===== config.mk =====
export PLATFORM = asap7
export DESIGN_NAME = bit_serializer
export DESIGN_NICKNAME = d
export VERILOG_FILES = /design/src/rtl/seq_pkg.sv /design/src/rtl/bitser_hold.sv /design/src/rtl/bit_serializer.sv
export SDC_FILE = /design/constraint.sdc
export NUM_CORES = 1
export LEC_CHECK = 0
export ABC_CLOCK_PERIOD_IN_PS = 810
export BUFFER_PORTS_ARGS = -buffer_cell BUFx3_ASAP7_75t_R
export CAP_MARGIN = 20
export CORE_ASPECT_RATIO = 1.5
export CORE_MARGIN = 1
export CORE_UTILIZATION = 55
export CORNER = TC
export CTS_BUF_LIST = BUFx8_ASAP7_75t_R
export DETAILED_ROUTE_END_ITERATION = 7
export MAX_ROUTING_LAYER = M5
export PLACE_DENSITY = 0.78
export SLEW_MARGIN = 10
export SYNTH_ARGS = -nofsm -noshare
export SYNTH_HDL_FRONTEND = slang
export SYNTH_SLANG_ARGS = --single-unit
export TNS_END_PERCENT = 5

===== constraint.sdc =====
# times in ps, capacitances in fF
create_clock -name clk -period 810 [get_ports clk]
set_clock_uncertainty 15 [all_clocks]
set_input_delay 81 -clock clk [delete_from_list [all_inputs] [get_ports clk]]
set_output_delay 81 -clock clk [all_outputs]
set_load 5 [all_outputs]

===== src/rtl/seq_pkg.sv =====
// Shared definitions for the sequence-detector datapath front end:
// serializer state type, default word width and counter sizing helper.
package seq_pkg;

   localparam int BITSER_WIDTH_DEFAULT = 8;

   typedef enum logic {
      IDLE  = 1'b0,
      SHIFT = 1'b1
   } bitser_state_t;

   // Bits needed to count 0..value-1; never narrower than one bit.
   function automatic int clog2(input int value);
      int result;
      result = 1;
      for (int i = 1; i < 32; i++) begin
         if ((1 << i) < value) result = i + 1;
      end
      return result;
   endfunction

endpackage


===== src/rtl/bitser_hold.sv =====
// One-entry holding register for bit_serializer.
// A load captures a word and sets full; a drain hands the word to the
// shifter and clears full. The serializer never asserts both together.
module bitser_hold
   import seq_pkg::*;
#(
   parameter int WIDTH = BITSER_WIDTH_DEFAULT
) (
   input  logic             clk,
   input  logic             reset,
   input  logic             load,
   input  logic [WIDTH-1:0] load_data,
   input  logic             drain,
   output logic             full,
   output logic [WIDTH-1:0] data
);

   // Capture on load, release on drain; reset discards any held word.
   always_ff @(posedge clk or negedge reset) begin
      if (!reset) begin
         full <= 1'b0;
         data <= '0;
      end else if (load) begin
         full <= 1'b1;
         data <= load_data;
      end else if (drain) begin
         full <= 1'b0;
      end
   end

endmodule


===== src/rtl/bit_serializer.sv =====
// Parallel-to-serial front end feeding the sequence detector's inbit.
// Words arrive over valid/ready; one bit leaves per clock. A one-deep
// holding register lets consecutive words stream without an idle gap.
//
// Build option: BITSER_LSB_FIRST_EN -- when defined, word_in[0] is sent
// first (shift direction reversed); otherwise MSB first. Handshake and
// timing are identical in both builds.
//
// state | meaning
// ------+-----------------------------------------------------------
// IDLE  | shifter empty, line held at 0, outbit_valid low
// SHIFT | shifter emitting bits, counter runs 0..WIDTH-1
//
// WIDTH is intended to lie in 2..32.
module bit_serializer
   import seq_pkg::*;
#(
   parameter int WIDTH = BITSER_WIDTH_DEFAULT
) (
   input  logic             clk,
   input  logic             reset,
   input  logic [WIDTH-1:0] word_in,
   input  logic             word_valid,
   output logic             word_ready,
   output logic             outbit,
   output logic             outbit_valid,
   output logic             busy
);

   localparam int             CW       = clog2(WIDTH);
   localparam logic [CW-1:0]  CNT_LAST = CW'(WIDTH - 1);

   bitser_state_t    state_q, state_d;
   logic [WIDTH-1:0] shreg_q, shreg_d;
   logic [WIDTH-1:0] shifted;
   logic [CW-1:0]    cnt_q, cnt_d;
   logic [WIDTH-1:0] hold_data;
   logic             hold_full;
   logic             accept;
   logic             last_bit;
   logic             hold_load;
   logic             hold_drain;

   // Ready depends only on the hold flop, never on word_valid.
   assign word_ready = !hold_full;
   assign accept     = word_valid && word_ready;
   assign last_bit   = (state_q == SHIFT) && (cnt_q == CNT_LAST);

   // A word goes to hold only while the shifter is busy and not about to
   // free up; on the last-bit edge an incoming word bypasses hold.
   assign hold_load  = accept && (state_q == SHIFT) && !last_bit;
   assign hold_drain = last_bit && hold_full;

   // The shifter fills with zeros behind the data and is cleared on
   // return to IDLE, so the line idles at 0 straight from a flop.
`ifdef BITSER_LSB_FIRST_EN
   assign shifted = {1'b0, shreg_q[WIDTH-1:1]};
   assign outbit  = shreg_q[0];
`else
   assign shifted = {shreg_q[WIDTH-2:0], 1'b0};
   assign outbit  = shreg_q[WIDTH-1];
`endif

   assign outbit_valid = (state_q == SHIFT);
   assign busy         = (state_q == SHIFT) || hold_full;

   bitser_hold #(
      .WIDTH(WIDTH)
   ) u_hold (
      .clk      (clk),
      .reset    (reset),
      .load     (hold_load),
      .load_data(word_in),
      .drain    (hold_drain),
      .full     (hold_full),
      .data     (hold_data)
   );

   // Next-state, shifter and bit-counter update.
   always_comb begin
      state_d = state_q;
      shreg_d = shreg_q;
      cnt_d   = cnt_q;
      case (state_q)
         IDLE: begin
            if (accept) begin
               state_d = SHIFT;
               shreg_d = word_in;
               cnt_d   = '0;
            end
         end
         SHIFT: begin
            if (last_bit) begin
               cnt_d = '0;
               if (hold_full) begin
                  shreg_d = hold_data;
               end else if (accept) begin
                  shreg_d = word_in;
               end else begin
                  state_d = IDLE;
                  shreg_d = '0;
               end
            end else begin
               shreg_d = shifted;
               cnt_d   = cnt_q + CW'(1);
            end
         end
         default: begin
            state_d = IDLE;
            shreg_d = '0;
            cnt_d   = '0;
         end
      endcase
   end

   // State, shifter and counter registers; reset drops any word in flight.
   always_ff @(posedge clk or negedge reset) begin
      if (!reset) begin
         state_q <= IDLE;
         shreg_q <= '0;
         cnt_q   <= '0;
      end else begin
         state_q <= state_d;
         shreg_q <= shreg_d;
         cnt_q   <= cnt_d;
      end
   end

endmodule


==> results of run 1 <==
==> cell families after synthesis <==
family,share of synthesized area [%]
flops,44.7
simple gates,29.1
compound gates,19.7
other cells,0.103
buf+inv,6.36
==> how the worst max path moves through the flow <==
stage	startpoint	to	cells past startpoint
final	outbit_valid$_DFF_PN0_	cnt_q[24]$_DFFE_PN0P_	5
after global placement	outbit_valid$_DFF_PN0_	cnt_q[24]$_DFFE_PN0P_	5
after CTS	outbit_valid$_DFF_PN0_	cnt_q[24]$_DFFE_PN0P_	5
after global routing	outbit_valid$_DFF_PN0_	cnt_q[24]$_DFFE_PN0P_	5
after floorplan	cnt_q[0]$_DFFE_PN0P_	cnt_q[24]$_DFFE_PN0P_	7
after detailed placement	outbit_valid$_DFF_PN0_	cnt_q[24]$_DFFE_PN0P_	5
==> state kept, by name, summed over array words and instances (netlist names) <==
name,flops
cnt_q,32
shreg_q,8
u_hold.data,8
outbit_valid,1
u_hold.full,1
==> power breakdown <==
group	total (uW)	switching, uW	internal [uW]
logic	6.65	4.51	2.11
registers	47.1	0.751	46.3
clock network	49.1	23.3	25.8
==> through the flow <==
| step | total power [uW] | hold slack, ps | area (um^2) |
|---|---|---|---|
| 4_1_cts | 103 | 39.9 | 48.1 |
| 6_report | 103 | 29.3 | 48.1 |
| 5_1_grt | 107 | 35.8 | 48.1 |
| 3_3_place_gp | 54.8 | 47.7 | 46.9 |
| 3_5_place_dp | 54.8 | 48.4 | 46.9 |
| 2_1_floorplan | 51.7 | 44.8 | 44.6 |
==> worst reg2reg max path: stages, from the launching register on <==
cell and delay, ps:
DFFASRHQNx1 120, OR5x1 85, OR4x2 65, OR4x1 69
OA211x2 48, AO21x2 26
==> final cells by class <==
| cell class | count | area (um^2) |
|---|---|---|
| clock buffer | 6 | 1.05 |
| clock inverter | 2 | 0.102 |
| fill | 425 | 27.0 |
| inverter | 35 | 1.53 |
| multi-input combinational | 210 | 20.7 |
| sequential | 50 | 19.0 |
| tap | 78 | 2.27 |
| tie | 50 | 2.19 |
| timing repair buffer | 14 | 1.22 |
==> per-layer routing <==
layer / up-vias / wire [um] / global-route usage (%)
M1: 1135 / - / -
M2: 1659 / 253 / 16.5
M3: 137 / 424 / 19.0
M4: 12 / 47 / 1.78
M5: 0 / 12 / 2.08
M6: 0 / 0 / -
M7: - / 0 / -
==> synthesized netlist by cell type, types with 3 or more instances <==
library cell	n	area [um^2]
DFFASRHQNx1	50	19.0
OR4x1	6	0.612
AND2x2	14	1.22
NAND2x1	19	1.66
NOR2x1	21	1.84
AND4x1	12	1.22
INVx1	35	1.53
OR2x2	13	1.14
NOR3x1	3	0.481
AOI211x1	7	1.22
OAI21x1	4	0.467
OA21x2	13	1.33
AND3x1	26	2.27
OR3x1	16	1.40
OA211x2	13	1.52
AOI21x1	4	0.467
BUFx2	12	0.875
AO21x1	27	2.36
==> impl_metrics.yaml, run 1 <==
status:
  status: "complete, no violations"
layout:
  drive_above_1_share_pct: 21.5
  finalNetCount: 377
  instances_no_fill: 445
  post-route-util_pct: 64.0
  final_cell_mix: "DFFASRHQNx1, TIEHIx1, INVx1, AO21x1, AND3x1"
  syn2layout_area_growth_pct: 13.3
  antenna_cells: 0
timing:
  rsz0062_at_grt: "no"
  setup_viol: 0
  hold_violations: 0
  min_period_ps: 431
  maxSlewViolCount: 0
  relSlewSlack_pct: 47.6
  fin_ws_ps: 379
  post-route-period-util_pct: 53.3
  tns_ps: 0
  max_freq_mhz: 2320
  max_slew.worst_pin.slew_ps: 168
power_and_ir_drop:
  p_per_area_nw_per_um2: 2140
  leakagePower_uw: 0.0369
  ir_worst_vdd_v: 0.000951
global_routing:
  grt_max_degree: 51
  grt_overflow: 0
  grt_pass1_wl_um: 1250
  grt_pass1_vias: 2764
  grt_usage_pct: 10.7
critical_path:
  cp-end-kind: "flip-flop"
  timing.rr.start: "outbit_valid$_DFF_PN0_"
  slowest_stage: "DFFASRHQNx1"
  worstPathArrival_ps: 461
  startpoint_type: "flip-flop"
  crit_chain: "OR5x1 > OR4x2 > OR4x1 > OA211x2 > AO21x2"
  path_buf_inv: 0
  crit_type: "flip-flop to flip-flop"
  r2r_end: "cnt_q[24]$_DFFE_PN0P_"
  worstPathMaxFanout: 21
  reg2reg_setup_slack_ps: 379
  critPathTopFamily: "simple AND/OR/NAND/NOR gates"
  cp_slowest_stage_delay_ps: 120
  critPathRequiredTime_ps: 840
  r2r_cells: 5
detailed_routing:
  drc: 0
  routedWlPerCell_um: 1.66
  viasPerCell: 6.61
  vias: 2943
  ant_nets: 0
  firstDrtPassIters: 3
  first_iter_violations: 64
  drt-total-wl_um: 738
clock_network:
  htree_num_levels: 2
  cts_setup_buffers: 0
  cts_resized: 0
  clock_path_buffers: 2
  clock_sinks: 50
  ctsHoldBuffers: 0
  clock_latency_ps: 50
  numCtsBuffers: 5
  clockRootBuffer: "BUFx8"
  clkTransAtPathRegs_ps: 18
  cts_tree: "done"
floorplanning:
  initial_core_util_pct: 56.5
  ios: 15
  die_y_um: 12.8
  rows: 39
  dieArea_um2: 117
  core_area_um2: 75.1
  die_x_um: 9.17
place:
  dpl.cell_count: 437
  place_ws_ps: 383
  portBuffers: 14
  gp_congestion: 0.588
  dp_hpwl_um: 538
synthesis:
  synth_area_um2: 42.4
  ys_types: 28
  synth_ff_type: "DFFASRHQNx1"
  ys_async_sr_fraction_pct: 100
  yosysSeqAreaShare_pct: 44.7
  ys_warn_count: 1
  synth.avg_cell_area_um2: 0.137
  ys_seq_elements: 50
  syn_inst: 310
flow_run:
  drv_cap: 0
worst_hold_path:
  hold_path_class: "primary input to async pin"
(Power assumes the default switching activity.)
==> run 2: changes to the inputs <==
Settings changed: ABC_AREA from default to 1, ABC_CLOCK_PERIOD_IN_PS 810 to 359, PLACE_DENSITY 0.78 to 0.8.
Clock period 810 ps to 359 ps, I/O delays scaled along.
==> impl_metrics.yaml, run 2 <==
clock_network:
  clkTransAtPathRegs_ps: 20
  cts_resized: 0
  clock_sinks: 50
  numCtsBuffers: 5
  clock_latency_ps: 50
  htree_num_levels: 2
  cts_tree: "done"
  clockRootBuffer: "BUFx8"
  clock_path_buffers: 2
critical_path:
  path_buf_inv: 3
  worstPathMaxFanout: 26
  critPathTopFamily: "buffers and inverters"
  cp-end-kind: "output port"
  cp.depth: 3
  r2r_cells: 8
  crit_chain: "INVx1 > BUFx3 > BUFx3"
  startpoint: "outbit_valid$_DFF_PN0_"
  worstPathArrival_ps: 259
  cp_slowest_stage_delay_ps: 64
  timing.rr.start: "cnt_q[26]$_DFFE_PN0P_"
  crit_type: "flip-flop to output port"
  critPathRequiredTime_ps: 308
  path_common_cell: "BUFx3"
  startpoint_type: "flip-flop"
  slowest_stage: "BUFx3"
layout:
  final_cell_mix: "NOR2x1, NAND2x1, DFFASRHQNx1, TIEHIx1, INVx1"
  largest_reg_flops: 32
  drive_above_1_share_pct: 25.8
  fill_cells: 496
  top_register: "cnt_q"
  multi_input_area_um2: 32.0
  top_regs: "cnt_q x32, shreg_q x8, u_hold.data x8"
  antenna_cells: 0
  finalNetCount: 483
  seq_area_um2: 19.0
  design_area_um2: 61.0
  final_common_cell: "NOR2x1"
  syn2layout_area_growth_pct: 13.0
global_routing:
  grt_overflow: 0
  grt_pass1_wl_um: 1560
  grt_pass1_vias: 3512
  grt_max_degree: 51
  grt_usage_pct: 11.3
flow_run:
  drv_cap: 0
place:
  dp_hpwl_um: 738
  placed_area_um2: 59.2
  gp_congestion: 0.634
  place_ws_ps: 59.5
  portBuffers: 14
worst_hold_path:
  holdPathStages: 4
  hold_path_class: "primary input to flip-flop"
  hp-start: "word_in[2]"
power_and_ir_drop:
  swShare_pct: 28.4
  ir_worst_vdd_v: 0.00190
  combinationalPowerShare_pct: 17.9
  clockPowerShare_pct: 36.2
  total_power_uw: 308
  p_seq_share_pct: 45.9
  p_per_area_nw_per_um2: 5050
  p_sw_uw: 87.5
  leakagePower_uw: 0.0504
  p_int_uw: 220
synthesis:
  synth_top_area_share_pct: 35.1
  ys_types: 35
  synth_top_area_cell: "DFFASRHQNx1"
  synth_area_um2: 54.0
  syn_inst: 401
  synth_ff_type: "DFFASRHQNx1"
  synth_common_cells: "NOR2x1, DFFASRHQNx1, NAND2x1"
  ys_warn_count: 1
  synth_most_common_cell: "NOR2x1"
  yosysSeqAreaShare_pct: 35.1
  synth_area_leaders: "DFFASRHQNx1, NOR2x1, NAND2x1"
  synth.avg_cell_area_um2: 0.135
  ys_seq_elements: 50
  ys_async_sr_fraction_pct: 100
detailed_routing:
  wl_m3_um: 578
  drt-total-wl_um: 940
  routedWlPerCell_um: 1.68
  first_iter_violations: 56
  firstDrtPassIters: 4
  viasPerCell: 6.17
  vias: 3464
  wl_m2_um: 291
  wl_m4_um: 52
  ant_nets: 0
  drc: 0
floorplanning:
  die_x_um: 10.1
  core_area_um2: 95.6
  dieArea_um2: 143
  rows: 44
  ios: 15
  initial_core_util_pct: 56.5
  die_y_um: 14.1
timing:
  tns_ps: 0
  rsz0062_at_grt: "no"
  maxSlewViolCount: 0
  min_period_ps: 309
  relSlewSlack_pct: 51.6
  setup_viol: 0
  hold_violations: 0
  max_slew.worst_pin.slew_ps: 155
  fin_ws_ps: 49.5
  max_freq_mhz: 3230
  post-route-period-util_pct: 86.2
status:
  status: "complete, no violations"
-- run 2: tightest hold or removal path: cells and delay by family --
kind                   cells  cell delay [ps]
AND/OR/NAND/NOR            2               18
buffers and inverters      2               33
-- run 2: power groups by stage --
stage               logic [uW]  clock network, uW  registers, uW
CTS                       55.0                113            141
floorplan                 43.9                  0            144
finish                    55.2                111            141
global route              57.6                117            142
detailed placement        53.2                  0            145
global placement          52.6                  0            144
-- run 2: stage by stage --
| stage | hold WS [ps] | utilization, % | std cells |
|---|---|---|---|
| finish | 6.36 | 63.8 | 561 |
| global route | 5.87 | 63.8 | 561 |
| detailed placement | 45.9 | 61.9 | 544 |
| CTS | 7.03 | 63.8 | 561 |
| global placement | 45.3 | 61.9 | 544 |
| floorplan | -0.263 | - | 450 |
-- run 2: logic make-up after synthesis --
| kind of cell | count (synthesis) | synth area share (%) |
|---|---|---|
| AOI/OAI and AO/OA | 68 | 14.6 |
| buffers and inverters | 51 | 5.54 |
| DFF | 50 | 35.1 |
| other | 1 | 0.0810 |
| and+or+nand+nor | 231 | 44.6 |
-- run 2: per-layer routing --
layer  GRT usage [%]  vias to the layer above  share of wire, %
M2              15.6                     1914                31
M6                 -                        0                 0
M7                 -                        -                 0
M5              2.03                        0               1.8
M1                 -                     1384                 -
M4              1.25                       14               5.5
M3              22.1                      152                61
-- run 2: path summary, 6_finish.rpt --
| path | end | slack, ps |
|---|---|---|
| worst max-delay path | outbit_valid | 50 |
| worst min-delay path | u_hold.data[2]$_DFFE_PN0P_ | 6 |
| worst max register to register | u_hold.data[7]$_DFFE_PN0P_ | 59 |
| worst min register to register | u_hold.data[6]$_DFFE_PN0P_ | 56 |
| max in group asynchronous | cnt_q[30]$_DFFE_PN0P_ | 283 |
| min in group asynchronous | cnt_q[0]$_DFFE_PN0P_ | 8 |
-- run 2: area by class of cell --
type | instances | area share (%)
multi-input combinational | 299 | 52.4
sequential | 50 | 31.1
tap | 88 | 4.21
timing repair buffer | 30 | 4.09
tie | 50 | 3.58
inverter | 36 | 2.75
clock buffer | 6 | 1.72
clock inverter | 2 | 0.167
-- run 2: timing repair --
action / 4_1_cts / 5_1_grt
hold endpoints to repair: 48 / 0
hold buffers: 9 / 0
setup buffers: 0 / 0
==> run 3: changes to the inputs <==
Settings changed: GPL_TIMING_DRIVEN from default to 0.
==> impl_metrics.yaml, run 3 (synthesis gave the netlist of run 2 again) <==
power_and_ir_drop:
  p_sw_uw: 90.5
  ir_worst_vdd_v: 0.00264
  clockPowerShare_pct: 35.2
  leakagePower_uw: 0.0515
  combinationalPowerShare_pct: 18.3
  p_per_area_nw_per_um2: 4930
  p_int_uw: 213
  swShare_pct: 29.8
  p_seq_share_pct: 46.5
layout:
  final_cell_mix: "NOR2x1, NAND2x1, DFFASRHQNx1, TIEHIx1, INVx1"
  final_common_cell: "NOR2x1"
  antenna_cells: 0
  largest_reg_flops: 32
  top_register: "cnt_q"
  finalNetCount: 490
  syn2layout_area_growth_pct: 14.0
  fill_cells: 515
  top_regs: "cnt_q x32, shreg_q x8, u_hold.data x8"
  drive_above_1_share_pct: 26.9
  instances_no_fill: 568
  seq_area_um2: 19.0
  multi_input_area_um2: 32.0
clock_network:
  cts_tree: "done"
  cts_setup_buffers: 0
  cts_resized: 0
  clock_sinks: 50
  clkTransAtPathRegs_ps: 19
  ctsHoldBuffers: 9
  numCtsBuffers: 5
  htree_num_levels: 2
  clockRootBuffer: "BUFx8"
  clock_path_buffers: 2
  clock_latency_ps: 50
global_routing:
  grt_max_degree: 51
  grt_overflow: 0
  grt_pass1_vias: 3510
  grt_usage_pct: 11.8
  grt_pass1_wl_um: 1650
detailed_routing:
  drc: 0
  drt-total-wl_um: 977
  firstDrtPassIters: 3
  vias: 3459
  viasPerCell: 6.09
  first_iter_violations: 61
  routedWlPerCell_um: 1.72
  ant_nets: 0
timing:
  setup_viol: 0
  hold_violations: 0
  max_slew.worst_pin.slew_ps: 156
  post-route-period-util_pct: 91.4
  maxSlewViolCount: 0
  relSlewSlack_pct: 51.2
  tns_ps: 0
  rsz0062_at_grt: "no"
  fin_ws_ps: 30.7
  max_freq_mhz: 3050
  min_period_ps: 328
status:
  status: "complete, no violations"
place:
  place_ws_ps: 61.5
  portBuffers: 13
  dpl.cell_count: 551
  dp_hpwl_um: 780
  gp_congestion: 0.648
critical_path:
  worstPathMaxFanout: 10
  r2r_end: "u_hold.data[5]$_DFFE_PN0P_"
  worstPathArrival_ps: 277
  crit_type: "flip-flop to output port"
  timing.rr.start: "cnt_q[3]$_DFFE_PN0P_"
  r2r_cells: 8
  cp-end-kind: "output port"
  startpoint_type: "flip-flop"
  reg2reg_setup_slack_ps: 59
  critPathRequiredTime_ps: 308
worst_hold_path:
  hold_path_class: "primary input to async pin"
floorplanning:
  initial_core_util_pct: 56.5
  core_area_um2: 95.6
  rows: 44
  die_x_um: 10.1
  ios: 15
  dieArea_um2: 143
  die_y_um: 14.1
flow_run:
  drv_cap: 0
[run 3: final cells by class]
class,instances,area share [%]
clock inverters,3,0.332
well taps,88,4.17
multi-input cells,299,52.0
clock buffers,5,1.42
flip-flops and latches,50,30.8
inverters,36,2.72
repair buffers,22,2.91
plain buffers,15,2.13
tie cells,50,3.55
[run 3: metal layers]
metal,routed length (um),vias to the layer above,track usage [%]
M1,-,1398,-
M2,324,1950,17.3
M3,606,99,22.8
M4,32,12,1.31
M5,14,0,1.71
M6,0,0,-
M7,0,-,-
[run 3: worst max-delay path, stage by stage, from the launching register on]
cell and delay (ps):
DFFASRHQNx1 56, BUFx2 30, INVx1 28, BUFx2 45
BUFx4f 37, BUFx3 29
[run 3: worst max path at each step]
stage                            startpoint                          to
floorplan           u_hold.full$_DFFE_PN0P_       cnt_q[31]$_DFFE_PN0P_
global placement       cnt_q[3]$_DFFE_PN0P_  u_hold.data[4]$_DFFE_PN0P_
detailed placement     cnt_q[3]$_DFFE_PN0P_  u_hold.data[5]$_DFFE_PN0P_
CTS                  outbit_valid$_DFF_PN0_                outbit_valid
global route         outbit_valid$_DFF_PN0_                outbit_valid
finish               outbit_valid$_DFF_PN0_                outbit_valid
[run 3: power by group through the flow]
stage / sequential [uW] / combinational, uW / clock (uW)
2_1_floorplan: 144 / 43.9 / 0
3_3_place_gp: 144 / 52.7 / 0
3_5_place_dp: 145 / 53.6 / 0
4_1_cts: 141 / 55.4 / 107
5_1_grt: 142 / 57.6 / 112
6_report: 141 / 55.5 / 107
[run 3: per-stage QoR]
| stage | cell area [um^2] | utilization [%] | power (uW) | hold slack (ps) |
|---|---|---|---|---|
| floorplan | 56.1 | - | 188 | -0.263 |
| global route | 61.6 | 64.4 | 311 | 5.94 |
| global placement | 59.8 | 62.6 | 197 | 45.5 |
| CTS | 61.6 | 64.4 | 304 | 6.70 |
| detailed placement | 59.8 | 62.6 | 198 | 46.0 |
| finish | 61.6 | 64.4 | 304 | 7.81 |
